File: src/rtl/countdown_pkg.sv
// Shared types and helpers for the countdown timer family.
package countdown_pkg;

  typedef enum logic [0:0] {RUN = 1'b0, DONE = 1'b1} cd_state_t;

  localparam logic CD_ONESHOT = 1'b0;
  localparam logic CD_RELOAD  = 1'b1;

  // Ceil(log2(v)), but never below 1 so a divide-by-1 still gets a legal register width.
  function automatic int cd_clog2(input int v);
    int r;
    r = 1;
    for (int i = 1; i < 31; i++)
      if ((1 << i) < v) r = i + 1;
    return r;
  endfunction

endpackage

File: src/rtl/countdown_timer_if.sv
// Control/status bundle between the countdown timer and its game/quiz controller.
interface countdown_timer_if #(parameter int WIDTH = 4);
  logic             En;
  logic             load;
  logic [WIDTH-1:0] load_val;
  logic             reload_md;
  logic [WIDTH-1:0] st_cd;
  logic             t_up;
  logic             running;

  modport master (output En, load, load_val, reload_md, input st_cd, t_up, running);
  modport slave  (input En, load, load_val, reload_md, output st_cd, t_up, running);
endinterface

File: src/rtl/countdown_timer_prescaler.sv
// Enable divider: one tick every PRESCALE enabled cycles, cleared by load.
// Present only when COUNTDOWN_PRESCALER_EN is defined.
`ifdef COUNTDOWN_PRESCALER_EN
module cd_prescaler
  import countdown_pkg::*;
#(
  parameter int PRESCALE = 1
) (
  input  logic CP,
  input  logic rst,
  input  logic en,
  input  logic clr,
  output logic tick
);
  localparam int PW = cd_clog2(PRESCALE);
  localparam logic [PW-1:0] LAST = PW'(PRESCALE - 1);

  logic [PW-1:0] cnt;

  assign tick = en && (cnt == LAST);

  // Phase freezes while disabled so counting resumes exactly where it stopped.
  always_ff @(posedge CP or posedge rst) begin
    if (rst)       cnt <= '0;
    else if (clr)  cnt <= '0;
    else if (tick) cnt <= '0;
    else if (en)   cnt <= cnt + PW'(1);
  end
endmodule
`endif

File: src/rtl/countdown_timer.sv
// Parametrised down-counter with load, optional prescaler and one-shot/auto-reload.
// Optional prescaler: COUNTDOWN_PRESCALER_EN (otherwise every enabled cycle is a step).
module countdown_timer
  import countdown_pkg::*;
#(
  parameter int WIDTH    = 4,
  parameter int INIT_VAL = 9,
  parameter int PRESCALE = 1
) (
  input  logic               CP,
  input  logic               rst,
  countdown_timer_if.slave   bus
);
  localparam logic [WIDTH-1:0] INIT    = WIDTH'(INIT_VAL);
  localparam logic [0:0]       ST_RUN  = 1'(RUN);
  localparam logic [0:0]       ST_DONE = 1'(DONE);

  logic [0:0]       state;
  logic [WIDTH-1:0] st_cd_q;
  logic [WIDTH-1:0] reload_q;
  logic             t_up_q;
  logic             tick;

`ifdef COUNTDOWN_PRESCALER_EN
  cd_prescaler #(.PRESCALE(PRESCALE)) u_presc (
    .CP   (CP),
    .rst  (rst),
    .en   (bus.En),
    .clr  (bus.load),
    .tick (tick)
  );
`else
  logic unused_prescale;
  assign unused_prescale = (PRESCALE != 0);
  assign tick = bus.En;
`endif

  // load beats tick; in RUN t_up defaults low so reload-mode expiry is a single-cycle pulse.
  always_ff @(posedge CP or posedge rst) begin
    if (rst) begin
      st_cd_q  <= INIT;
      reload_q <= INIT;
      state    <= (INIT != '0) ? ST_RUN : ST_DONE;
      t_up_q   <= (INIT == '0);
    end else if (bus.load) begin
      st_cd_q  <= bus.load_val;
      reload_q <= bus.load_val;
      if (bus.load_val == '0 && bus.reload_md == CD_ONESHOT) begin
        state  <= ST_DONE;
        t_up_q <= 1'b1;
      end else begin
        state  <= ST_RUN;
        t_up_q <= 1'b0;
      end
    end else if (state == ST_RUN) begin
      t_up_q <= 1'b0;
      if (tick) begin
        if (st_cd_q > WIDTH'(1)) begin
          st_cd_q <= st_cd_q - WIDTH'(1);
        end else if (st_cd_q == WIDTH'(1)) begin
          st_cd_q <= '0;
          t_up_q  <= 1'b1;
          if (bus.reload_md == CD_ONESHOT) state <= ST_DONE;
        end else if (bus.reload_md == CD_RELOAD) begin
          st_cd_q <= reload_q;
        end else begin
          // Mode flipped to one-shot while parked at 0: settle in DONE rather than reload.
          state  <= ST_DONE;
          t_up_q <= 1'b1;
        end
      end
    end
  end

  assign bus.st_cd   = st_cd_q;
  assign bus.t_up    = t_up_q;
  assign bus.running = (state == ST_RUN);

endmodule

File: src/flat_wrapper.sv
// flat-port wrapper written by rule: the top's interface ports become plain ports
module countdown_timer_flat import countdown_pkg::*;
#(
  parameter int WIDTH    = 4,
  parameter int INIT_VAL = 9,
  parameter int PRESCALE = 1
)
  (CP, rst, bus_En, bus_load, bus_load_val, bus_reload_md, bus_st_cd, bus_t_up, bus_running);
  countdown_timer_if #(.WIDTH(WIDTH)) bus_i ();
  input  logic CP;
  input  logic rst;
  input wire logic [$bits(bus_i.En)-1:0] bus_En;
  input wire logic [$bits(bus_i.load)-1:0] bus_load;
  input wire logic [$bits(bus_i.load_val)-1:0] bus_load_val;
  input wire logic [$bits(bus_i.reload_md)-1:0] bus_reload_md;
  output wire logic [$bits(bus_i.st_cd)-1:0] bus_st_cd;
  output wire logic [$bits(bus_i.t_up)-1:0] bus_t_up;
  output wire logic [$bits(bus_i.running)-1:0] bus_running;
  assign bus_i.En = bus_En;
  assign bus_i.load = bus_load;
  assign bus_i.load_val = bus_load_val;
  assign bus_i.reload_md = bus_reload_md;
  assign bus_st_cd = bus_i.st_cd;
  assign bus_t_up = bus_i.t_up;
  assign bus_running = bus_i.running;
  countdown_timer #(.WIDTH(WIDTH), .INIT_VAL(INIT_VAL), .PRESCALE(PRESCALE)) u_core (.CP(CP), .rst(rst), .bus(bus_i));
endmodule
File: config.mk
export PLATFORM = ihp-sg13g2
export DESIGN_NAME = countdown_timer_flat
export DESIGN_NICKNAME = d
export VERILOG_FILES = /design/src/rtl/countdown_pkg.sv /design/src/rtl/countdown_timer_if.sv /design/src/rtl/countdown_timer_prescaler.sv /design/src/rtl/countdown_timer.sv /design/src/flat_wrapper.sv
export SDC_FILE = /design/constraint.sdc
export NUM_CORES = 1
export LEC_CHECK = 0
export BUFFER_PORTS_ARGS = -buffer_cell sg13g2_buf_2
export CAP_MARGIN = 20
export CORE_AREA = 20 20 83 86
export CTS_CLUSTER_DIAMETER = 120
export DETAILED_ROUTE_END_ITERATION = 10
export DIE_AREA = 0 0 103 106
export PLACE_DENSITY_LB_ADDON = 0.1
export SLEW_MARGIN = 20
export SYNTH_ARGS = -nofsm -noshare
export SYNTH_HDL_FRONTEND = slang
export SYNTH_SLANG_ARGS = --single-unit
File: constraint.sdc
create_clock -name CP -period 0.8 [get_ports CP]
set_input_delay 0.08 -clock CP [delete_from_list [all_inputs] [get_ports CP]]
set_output_delay 0.08 -clock CP [all_outputs]
set_load 0.02 [all_outputs]
# Yosys cells after proc, flatten, opt, wreduce, memory -nomap -nowiden
# Cells that the tools add are included.
# op_classes
magnitude_cmp	1
muxes	17
bitwise	2
eq_ne	2
add_sub_neg	1
n_reduce_logical	5
# op_table
cell	n
2-to-1 mux 4 bit	6
2-to-1 mux 1 bit	11
== test 4 x 1 -> 1 bit, second input constant	1
> comparator 4 x 1 -> 1 bit, second input constant	1
zero test 4 bit	1
nonzero test 4 bit	1
subtractor 4 x 1 -> 4 bit, second input constant	1
AND reduction 3 bit	1
inequality test 2 bit, second input constant	1
inverter 1 bit	2
nonzero test 2 bit	1
logical AND 1 bit	1
# totals
in_bits	9
out_inout_bits	6
reg_bits	10

# Logic depth before layout (Yosys ltp)
# Gate-level depths: netlist of the first run.
# depth
word_depth	6
mapped_depth	5
ltp_nobuf	4

# Worst setup path after synthesis of the first run
# Ideal clock, no wire load.
# synth_timing
path_kind	reg-to-reg
startpoint	register u_core.st_cd_q[1], in the netlist u_core.bus.st_cd[1]
endpoint	register u_core.st_cd_q[1], in the netlist u_core.bus.st_cd[1]
required_ns	0.682
setup_time_ns	0.118
path_buffers	0
path_slack_ns	-0.132
period_less_slack_ns	0.932
t_arrival_ns	0.813
stages_incl_launch_ff	5
cell_sequence	dfrbpq_1 -> nand2b_2 -> nor4_2 -> nor3_1 -> mux2_1
# synth_via
elab_chain_len	6
# synth_rtl
item	line	rtl
start: declaration	countdown_timer.sv:19	logic [WIDTH-1:0] st_cd_q;
start signal: assignment	countdown_timer.sv:46	st_cd_q <= bus.load_val;
start signal: assignment	countdown_timer.sv:59	st_cd_q <= st_cd_q - WIDTH'(1);
start signal: assignment	countdown_timer.sv:65	st_cd_q <= reload_q;
branches (longest 6 deep; another with subtractor 4 x 1 -> 4 bit)	--	
# Parallel ways; which one is timed is not known. The select of a mux whose other input is x is not followed.
# A chain may end at the register's enable or synchronous reset.

# Worst setup path after layout of the first run
# layout_timing
startpoint	register u_core.st_cd_q[3], in the netlist u_core.bus.st_cd[3]
endpoint	register u_core.st_cd_q[1], in the netlist u_core.bus.st_cd[1]
# layout_via
elab_chain_len	6
# layout_rtl
item
branches (longest 6 deep; another with > comparator 4 x 1 -> 1 bit)
# Parallel ways; which one is timed is not known. The select of a mux whose other input is x is not followed.

==> summary.json, run 1 <==
{
  "timing": {
    "post-route-min-period_ns": 0.8487,
    "pin_slew_with_the_least_headroom_to_its_limit_ns": 0.2209,
    "finalWorstSetupSlack_ns": -0.04867,
    "pins_over_their_fanout_limit": 0,
    "maxClockFrequency_mhz": 1178,
    "setup_repair_after_global_routing_missed_its_margin": "yes",
    "setup_viol_count_final": 4,
    "report.final.slew_viol_count": 0,
    "timing.clock.skew_ns": 0.01026,
    "finalCritPeriodShare_pct": 106.1,
    "report.final.hold_viol_count": 0,
    "holdWs_ns": 0.09291,
    "relSlewSlack_pct": 91.19
  },
  "setup_path": {
    "path_class": "reg2reg",
    "timing.reg2reg.worst_path_depth": 5,
    "worstSetupEndpoint": "u_core.bus.st_cd[1]",
    "worst-path-max-fanout": 3,
    "worstSetupStartpoint": "u_core.bus.st_cd[3]",
    "endpoint_kind": "flop",
    "timing.critical_path.slowest_cell_delay_ns": 0.21,
    "critPathLaunchType": "flop",
    "cp_slowest_cell": "dfrbpq_2",
    "worstReg2RegStart": "u_core.bus.st_cd[3]",
    "cp_cell_sequence": "nand2b_1 -> nor4_2 -> buf_2 -> nor3_2 -> mux2_1",
    "regToRegSetupSlack_ns": -0.05,
    "worstReg2RegEnd": "u_core.bus.st_cd[1]",
    "arrival_time_of_data_at_the_critical_path_endpoint_ns": 0.91,
    "worst_ep_required_time_ns": 0.87
  },
  "routing": {
    "route.antenna.remaining_nets": 0,
    "detail_routed_via_count_per_cell": 5.660,
    "wl_per_cell_um": 23.39,
    "number_of_drc_violations_after_detailed_routing": 0,
    "wirelength_um": 2269,
    "first_iter_violations": 49,
    "vias": 549,
    "detailedRoute.firstPassIterationCount": 4
  },
  "placement": {
    "dp_hpwl_um": 1895,
    "routabilityCongestion": 0.4714,
    "detailedPlace.worstSlack_ns": -0.05682,
    "numPortBuffers": 14
  },
  "floorplan": {
    "placementRows": 16,
    "top_level_ports": 15,
    "die_w_um": 103,
    "nWellTaps": 0,
    "die_h_um": 106,
    "core_um2": 3774,
    "initial_utilization_pct": 27.45,
    "die_area_um2": 10920
  },
  "global_routing": {
    "gr-usage-all-layers_pct": 3.198,
    "residual_overflow_from_global_routing": 0,
    "grt_max_degree": 9,
    "number_of_antenna_violations_at_the_first_check_in_global_routing": 0,
    "first_global_vias": 598,
    "global_route_wire_length_before_repair_um": 3672
  },
  "cts": {
    "cts_tree": "done",
    "clkLatencyLatePin_ns": 0.17,
    "clock_path_buffers": 2,
    "numClockSinks": 10,
    "clock_slew_seen_by_the_registers_of_the_worst_setup_and_hold_paths_ns": 0.07,
    "h-tree-depth": 1,
    "root_buffer": "buf_2",
    "setup_buffers_after_cts": 0,
    "cts_made_buffers": 3
  },
  "yosys": {
    "synth.yosys.warnings": 1,
    "syn-num-nets": 77,
    "netlist-cell-type-count": 22,
    "syn_avg_cell_area_um2": 15.24,
    "synth.ff_latch_count": 10,
    "synthCells": 68,
    "synthesis.area_um2": 1036,
    "synth_seq_area_share_pct": 47.29
  },
  "power_and_ir_drop": {
    "leakage_nw": 157.4,
    "swShare_pct": 25.62,
    "seq_power_share_pct": 57.7,
    "p_int_w": 0.001039,
    "clkPwrFrac_pct": 15.1,
    "p_comb_share_pct": 27.2,
    "pwr_density_cell_nw_per_um2": 1066,
    "ir_worst_vdd_mv": 4.475,
    "netSwitchingPower_w": 0.0003579
  },
  "cells_and_area": {
    "final_common_cell": "buf_2",
    "post_route_cells_drive_above_1_share_pct": 30.93,
    "final_core_utilization_pct": 34.71,
    "most-common-layout-cells": "23 x buf_2, 9 x inv_1, 8 x o21ai_1, 8 x dfrbpq_1, 7 x nand2b_1",
    "antenna_cells_inserted": 0,
    "layout-area-overhead-vs-synth_pct": 26.45,
    "fin_nets": 107
  },
  "status": {
    "failed_checks": "setup timing",
    "result_of_the_run": "finished, violations left"
  },
  "job": {
    "drv_cap": 0
  },
  "hold_path": {
    "timing.hold.worst.start": "bus_load_val[1]",
    "hold_path.class": "in2reg"
  }
}
how the worst min path moves through the flow:
stage,end,cells after the start
after floorplan,u_core.reload_q[1],2
after global placement,u_core.reload_q[0],2
after detailed placement,u_core.reload_q[1],3
after CTS,u_core.reload_q[1],3
after global routing,u_core.reload_q[1],3
final,u_core.reload_q[1],3
metrics by stage:
stage | instance area [um2] | TNS, ns | power, W | std cells
2_1_floorplan | 1045 | -0.3587 | 0.001029 | 68
6_report | 1310 | -0.1279 | 0.001397 | 97
3_3_place_gp | 1266 | -0.09674 | 0.001196 | 93
4_1_cts | 1305 | -0.1200 | 0.001404 | 97
3_5_place_dp | 1266 | -0.1787 | 0.001191 | 93
5_1_grt | 1310 | -0.3244 | 0.001471 | 97
kinds of logic after synthesis:
logic type / count (synthesis) / synth area share [%]
AOI/OAI and AO/OA: 14 / 13.30
buffers and inverters: 10 / 5.429
DFF: 10 / 47.29
muxes: 2 / 3.503
and+or+nand+nor: 32 / 30.48
area by class of cell:
cell class              instances  area (um2)
repair buffers                 26       232.2
flip-flops and latches         10       493.5
fillers                       261        2464
clock buffers                   4       34.47
inverters                       9       48.99
multi-input cells              48       500.8
critical path, delay by kind of cell (launching register included):
family        cells  cell delay, ns
buf+inv           1            0.13
flops             1            0.21
mux               1            0.13
simple gates      3            0.27
metal layers:
layer / up-vias / global-route usage [%] / routed length [um]
Metal4: 0 / 0 / 42
Metal5: - / 0 / 0
Metal3: 6 / 5.464 / 1063
Metal2: 243 / 7.632 / 1163
Metal1: 300 / - / -
cells in the mapped netlist (all sizes together):
cell / number / share of area (%)
or2: 1 / 0.88
nor2b: 1 / 0.88
a21oi: 2 / 1.8
nor4: 3 / 4.2
nand2: 4 / 2.8
nand3b: 2 / 2.5
and4: 1 / 1.4
nand2b: 8 / 7.5
nand3: 1 / 0.88
dfrbpq: 10 / 47
nor3: 5 / 4.4
buf: 1 / 0.70
mux2: 2 / 3.5
a22oi: 2 / 2.1
a21o: 2 / 2.5
o21ai: 8 / 7.0
nand4: 1 / 1.1
and2: 3 / 2.6
nor2: 2 / 1.4
inv: 9 / 4.7
timing repair:
item / in CTS / in global routing
pin swaps: 2 / 1
endpoints found under the hold margin: 0 / 0
setup endpoints to repair: 4 / 6
hold buffers: 0 / 0
resized for setup: 2 / 2
sequential cells by signal (all words and copies together) (netlist names):
name / cells
u_core.bus.t_up: 1
u_core.reload_q: 4
u_core.state: 1
u_core.bus.st_cd: 4
power by group through the flow:
stage	combinational (W)	clock, W	sequential [W]
floorplan	0.000189	0	0.000839
global placement	0.000383	0	0.000813
detailed placement	0.000378	0	0.000812
CTS	0.000382	0.000219	0.000804
global route	0.000422	0.000236	0.000812
finish	0.000380	0.000212	0.000806
(Power assumes the default switching activity.)
==> run 2: changes to the inputs <==
--- a/config.mk
+++ b/config.mk
@@ -11,6 +11,7 @@
 export CTS_CLUSTER_DIAMETER = 120
 export DETAILED_ROUTE_END_ITERATION = 10
 export DIE_AREA = 0 0 103 106
+export GPL_TIMING_DRIVEN = 0
 export PLACE_DENSITY_LB_ADDON = 0.1
 export SLEW_MARGIN = 20
 export SYNTH_ARGS = -nofsm -noshare
==> run 2 against run 1 <==
  * Sequential share of layout area decreased by 0.44 points
  * The run still ends with setup timing unresolved
  * Core utilization grew 0.67 points
  * Critical endpoint unchanged
  * Flip-flop and latch count unchanged
  * Sequential power rose by 1%
  * Worst setup slack got worse by 0.038 ns
  * Die area unchanged
  * Clock skew is 0.0049 ns lower
==> summary.json, run 2 (same netlist as run 1, synthesis figures left out) <==
{
  "routing": {
    "detailedRoute.firstPassIterationCount": 4,
    "detail_routed_via_count_per_cell": 5.959,
    "wl_per_cell_um": 25.04,
    "first_iter_violations": 52,
    "wirelength_um": 2454,
    "route.antenna.remaining_nets": 0,
    "vias": 584,
    "number_of_drc_violations_after_detailed_routing": 0
  },
  "timing": {
    "setup_viol_count_final": 4,
    "relSlewSlack_pct": 90.23,
    "pin_slew_with_the_least_headroom_to_its_limit_ns": 0.2449,
    "maxClockFrequency_mhz": 1128,
    "timing.setup.tns_ns": -0.2422,
    "post-route-min-period_ns": 0.8865,
    "setup_repair_after_global_routing_missed_its_margin": "yes",
    "finalCritPeriodShare_pct": 110.8,
    "finalWorstSetupSlack_ns": -0.08648,
    "report.final.hold_viol_count": 0,
    "report.final.slew_viol_count": 0,
    "timing.clock.skew_ns": 0.005377,
    "pins_over_their_fanout_limit": 0
  },
  "power_and_ir_drop": {
    "finalPower_w": 0.001424,
    "pwr_density_cell_nw_per_um2": 1067,
    "ir_worst_vdd_mv": 4.731,
    "leakage_nw": 155.6
  },
  "placement": {
    "routabilityCongestion": 0.4713,
    "dp_hpwl_um": 1821,
    "dpl-instance-area_um2": 1194,
    "numPortBuffers": 14,
    "detailedPlace.worstSlack_ns": -0.2376
  },
  "floorplan": {
    "die_area_um2": 10920,
    "placementRows": 16,
    "top_level_ports": 15,
    "die_w_um": 103,
    "die_h_um": 106,
    "core_um2": 3774,
    "nWellTaps": 0,
    "initial_utilization_pct": 27.45
  },
  "cells_and_area": {
    "most-common-layout-cells": "19 x buf_2, 11 x buf_1, 9 x inv_1, 8 x o21ai_1",
    "fin_nets": 108,
    "final_common_cell": "buf_2",
    "antenna_cells_inserted": 0,
    "post_route_cells_drive_above_1_share_pct": 30.61,
    "fill_cell_count": 268,
    "finalInstanceArea_um2": 1335,
    "layout-area-overhead-vs-synth_pct": 28.90
  },
  "cts": {
    "root_buffer": "buf_2",
    "cts-hold-fix-buffers": 0,
    "cts_tree": "done",
    "clock_slew_seen_by_the_registers_of_the_worst_setup_and_hold_paths_ns": 0.07,
    "h-tree-depth": 1,
    "numClockSinks": 10,
    "clock_path_buffers": 2,
    "cts_made_buffers": 3,
    "clkLatencyLatePin_ns": 0.16
  },
  "setup_path": {
    "arrival_time_of_data_at_the_critical_path_endpoint_ns": 0.93,
    "dominant_delay_contributor_by_cell_family_on_the_critical_path": "simple AND/OR/NAND/NOR gates",
    "timing.critical_path.slowest_cell_delay_ns": 0.21,
    "critical_path_buf_inv_count": 1,
    "worst_ep_required_time_ns": 0.85,
    "worstReg2RegStart": "u_core.bus.st_cd[3]",
    "critPathLaunchType": "flop",
    "regToRegSetupSlack_ns": -0.09,
    "timing.reg2reg.worst_path_depth": 5,
    "cp_slowest_cell": "dfrbpq_2",
    "worst-path-max-fanout": 3,
    "endpoint_kind": "flop",
    "worstReg2RegEnd": "u_core.bus.st_cd[1]",
    "cp_cell_sequence": "nand2b_1 -> nor4_2 -> buf_2 -> nor3_2 -> mux2_1",
    "path_class": "reg2reg"
  },
  "global_routing": {
    "residual_overflow_from_global_routing": 0,
    "global_route_wire_length_before_repair_um": 3787,
    "first_global_vias": 632,
    "grt_max_degree": 9,
    "gr-usage-all-layers_pct": 3.333,
    "number_of_antenna_violations_at_the_first_check_in_global_routing": 0
  },
  "job": {
    "drv_cap": 0
  },
  "status": {
    "failed_checks": "setup timing",
    "result_of_the_run": "finished, violations left"
  },
  "hold_path": {
    "endpoint_with_the_worst_hold_slack": "u_core.reload_q[1]",
    "hold_path.class": "in2reg",
    "timing.hold.worst.start": "bus_load_val[1]",
    "worst_hold_depth": 3
  }
}
==> run 2: cell types whose count changed in the layout (fill, tap and decap cells not counted), sizes merged <==
cell,previous run,this run
buf,30,31
==> run 2: how the worst max path moves through the flow <==
stage                   startpoint             endpoint  slack, ns  cells past startpoint
2_1_floorplan  u_core.bus.st_cd[1]  u_core.bus.st_cd[2]       -0.1                      4
3_3_place_gp   u_core.bus.st_cd[0]  u_core.bus.st_cd[2]      -0.25                      4
3_5_place_dp   u_core.bus.st_cd[0]  u_core.bus.st_cd[2]      -0.24                      4
4_1_cts        u_core.bus.st_cd[2]  u_core.bus.st_cd[1]      -0.05                      5
5_1_grt        u_core.bus.st_cd[3]  u_core.bus.st_cd[1]      -0.13                      5
6_report       u_core.bus.st_cd[3]  u_core.bus.st_cd[1]      -0.09                      5
==> run 2: layer usage <==
| layer | wire length (um) | vias up | track usage, % | part of all wire [%] |
|---|---|---|---|---|
| Metal5 | 0 | - | 0 | 0 |
| Metal4 | 34 | 0 | 0 | 1.4 |
| Metal3 | 1090 | 15 | 5.332 | 44 |
| Metal2 | 1329 | 268 | 8.460 | 54 |
| Metal1 | - | 301 | - | - |
==> run 2: timing repair <==
action,4_1_cts,5_1_grt
pin swaps,2,2
resized for setup,6,3
setup endpoints to repair,6,5
setup buffers,9,0
==> run 2: stage by stage <==
stage / hold WS, ns / util, % / cells
2_1_floorplan: 0.1887 / - / 68
3_3_place_gp: 0.2793 / 31.06 / 82
3_5_place_dp: 0.2792 / 31.63 / 85
4_1_cts: 0.09991 / 34.95 / 98
5_1_grt: 0.1066 / 35.38 / 98
6_report: 0.1118 / 35.38 / 98
==> run 2: worst min-delay path, stage by stage <==
cell     delay, ns
buf_2         0.06
nand2_1       0.05
o21ai_1       0.05
==> run 2: power by group <==
part | internal [W] | total, W | switching (W)
combinational | 0.000195 | 0.000410 | 0.000215
sequential | 0.000779 | 0.000814 | 0.0000351
clock | 0.0000887 | 0.000200 | 0.000111
==> run 2: final cells by class <==
cell class | count | area [um2] | area share (%)
buffer | 1 | 7.258 | 0.5435
multi-input combinational | 48 | 513.5 | 38.45
clock buffer | 4 | 34.47 | 2.582
sequential | 10 | 497.1 | 37.23
timing repair buffer | 26 | 234.1 | 17.53
inverter | 9 | 48.99 | 3.668
==> run 3: changes to the inputs <==
--- a/config.mk
+++ b/config.mk
@@ -5,6 +5,7 @@
 export SDC_FILE = /design/constraint.sdc
 export NUM_CORES = 1
 export LEC_CHECK = 0
+export ABC_AREA = 1
 export BUFFER_PORTS_ARGS = -buffer_cell sg13g2_buf_2
 export CAP_MARGIN = 20
 export CORE_AREA = 20 20 83 86
==> run 3 against run 2 <==
  * The flow now finishes without violations
  * Clock skew hardly changed
  * Cell area is 1.6% lower
  * Core utilization is 0.58 points lower
  * Global-route usage is 0.21 points lower
  * Fmax is 11% higher
  * Cell count is 6.1% higher
  * Via count is 2.6% lower
  * First-iteration DRC count is 3.8% lower
  * Count of clock-buffer cells in the layout is 1 lower
  * Synthesized area is 6.0% higher
  * Critical path type unchanged
  * Highest routed layer unchanged
==> summary.json, run 3 <==
{
  "timing": {
    "report.final.slew_viol_count": 0,
    "setup_viol_count_final": 0,
    "pin_slew_with_the_least_headroom_to_its_limit_ns": 0.2429,
    "timing.setup.tns_ns": 0,
    "setup_repair_after_global_routing_missed_its_margin": "yes",
    "post-route-min-period_ns": 0.7997,
    "relSlewSlack_pct": 90.31,
    "pins_over_their_fanout_limit": 0,
    "report.final.hold_viol_count": 0,
    "finalCritPeriodShare_pct": 99.96,
    "timing.clock.skew_ns": 0.005317,
    "maxClockFrequency_mhz": 1250
  },
  "floorplan": {
    "core_um2": 3774,
    "die_w_um": 103,
    "die_area_um2": 10920,
    "top_level_ports": 15,
    "die_h_um": 106,
    "initial_utilization_pct": 29.09,
    "nWellTaps": 0,
    "placementRows": 16
  },
  "yosys": {
    "synth.top_cell.area_share_pct": 44.63,
    "synthCells": 80,
    "synth_largest_area_cell": "dfrbpq_1",
    "synthesis.area_um2": 1098,
    "post-synth-top-count-cell": "nand2_1",
    "synth.yosys.warnings": 1,
    "synth_seq_area_share_pct": 44.63,
    "netlist_top_cells_area": "dfrbpq_1 45%, nand2_1 13%, nand3_1 6.6%",
    "syn-num-nets": 89,
    "synth.cells.most_frequent": "20 x nand2_1, 10 x dfrbpq_1, 8 x nand3_1",
    "synth_flop_cell": "dfrbpq_1",
    "synth.ff_latch_count": 10,
    "netlist-cell-type-count": 18,
    "syn_avg_cell_area_um2": 13.72
  },
  "cells_and_area": {
    "post_route_cells_drive_above_1_share_pct": 37.50,
    "antenna_cells_inserted": 0,
    "finalInstanceArea_um2": 1314,
    "layout-area-overhead-vs-synth_pct": 19.67,
    "final_common_cell": "nand2_1",
    "most-common-layout-cells": "20 x nand2_1, 19 x buf_2, 8 x nand3_1, 7 x nor2_1, 7 x inv_1",
    "fin_nets": 115
  },
  "global_routing": {
    "gr-usage-all-layers_pct": 3.121,
    "first_global_vias": 613,
    "residual_overflow_from_global_routing": 0,
    "grt_max_degree": 9,
    "number_of_antenna_violations_at_the_first_check_in_global_routing": 0,
    "global_route_wire_length_before_repair_um": 3636
  },
  "cts": {
    "numClockSinks": 10,
    "clock_path_buffers": 2,
    "clkLatencyLatePin_ns": 0.16,
    "cts_tree": "done",
    "clock_slew_seen_by_the_registers_of_the_worst_setup_and_hold_paths_ns": 0.06,
    "root_buffer": "buf_2",
    "h-tree-depth": 1,
    "cts_made_buffers": 3,
    "cts-hold-fix-buffers": 0
  },
  "setup_path": {
    "endpoint_kind": "flop",
    "arrival_time_of_data_at_the_critical_path_endpoint_ns": 0.85,
    "worst_ep_required_time_ns": 0.85,
    "worst-path-max-fanout": 4,
    "critPathLaunchType": "flop",
    "path_class": "reg2reg",
    "worstReg2RegStart": "u_core.bus.st_cd[0]",
    "regToRegSetupSlack_ns": 0.0003,
    "timing.reg2reg.worst_path_depth": 7,
    "worstSetupStartpoint": "u_core.bus.st_cd[0]"
  },
  "power_and_ir_drop": {
    "pwr_density_cell_nw_per_um2": 1274,
    "leakage_nw": 158.4,
    "ir_worst_vdd_mv": 5.614
  },
  "job": {
    "drv_cap": 0
  },
  "hold_path": {
    "hold_path.class": "in2reg",
    "worst_hold_depth": 2,
    "timing.hold.worst.start": "bus_load_val[0]"
  },
  "routing": {
    "number_of_drc_violations_after_detailed_routing": 0,
    "vias": 569,
    "wl_per_cell_um": 21.73,
    "wirelength_um": 2260,
    "first_iter_violations": 50,
    "detail_routed_via_count_per_cell": 5.471,
    "route.antenna.remaining_nets": 0,
    "detailedRoute.firstPassIterationCount": 3
  },
  "placement": {
    "numPortBuffers": 14,
    "dpl-instance-area_um2": 1239,
    "dp_hpwl_um": 1811,
    "routabilityCongestion": 0.4716
  },
  "status": {
    "result_of_the_run": "complete, no violations"
  }
}
-- run 3: cell count changes after synthesis, moves of 3 or more --
cell,previous run,this run
nand3_1,1,8
nand2b_1,7,1
nand2_2,0,5
nor2_2,0,4
and2_1,3,0
o21ai_1,8,3
a21oi_1,2,5
nand2_1,4,20
nor2_1,2,7
inv_2,0,3
nor3_1,5,0
-- run 3: critical path, stage by stage (launching register included) --
cell      delay, ns
dfrbpq_2       0.22
inv_4          0.03
nor2_2         0.08
nand3_1        0.15
nand2_2        0.09
nor2_2         0.05
nand2_2        0.04
nand2_2        0.04
-- run 3: through the flow --
stage | utilization, % | setup WS [ns] | hold slack (ns) | instances | power, W
after floorplan | - | 0.001115 | 0.1721 | 80 | 0.001265
after global placement | 32.45 | -0.08899 | 0.2552 | 94 | 0.001448
after detailed placement | 32.84 | -0.1312 | 0.2563 | 96 | 0.001442
after CTS | 34.23 | -0.005387 | 0.07440 | 102 | 0.001651
after global routing | 34.81 | -0.09217 | 0.07474 | 104 | 0.001783
final | 34.81 | 0.0003061 | 0.07858 | 104 | 0.001673
-- run 3: timing repair --
action | 4_1_cts | 5_1_grt
setup endpoints to repair | 4 | 5
resized for setup | 2 | 3
setup buffers | 3 | 2
pin swaps | 1 | 2
-- run 3: final timing paths --
path,endpoint
setup / recovery,u_core.bus.st_cd[1]
hold / removal,u_core.reload_q[0]
setup reg to reg,u_core.bus.st_cd[1]
hold reg to reg,u_core.bus.t_up
max in group asynchronous,u_core.bus.st_cd[3]
min in group asynchronous,u_core.reload_q[2]
-- run 3: where the power goes --
part / total, W / switching [W] / internal [W]
combinational: 0.000571 / 0.000336 / 0.000235
clock: 0.000181 / 0.000106 / 0.0000747
sequential: 0.000921 / 0.0000778 / 0.000843
-- run 3: layout make-up --
cell class | count | area, um2
inverters | 11 | 70.76
clock buffers | 3 | 27.22
multi-input cells | 58 | 513.5
fillers | 260 | 2460
flip-flops and latches | 10 | 497.1
plain buffers | 1 | 23.59
repair buffers | 21 | 181.4
-- run 3: kinds of logic after synthesis --
logic type | after synthesis | share of synthesized area [%]
simple gates | 48 | 37.69
flops | 10 | 44.63
compound gates | 10 | 9.091
buf+inv | 12 | 8.595
-- run 3: layer usage --
layer,global-route usage [%],vias to the layer above,wire length (um)
Metal1,-,311,-
Metal2,7.632,254,1147
Metal3,5.201,4,1095
Metal4,0,0,17
Metal5,0,-,0
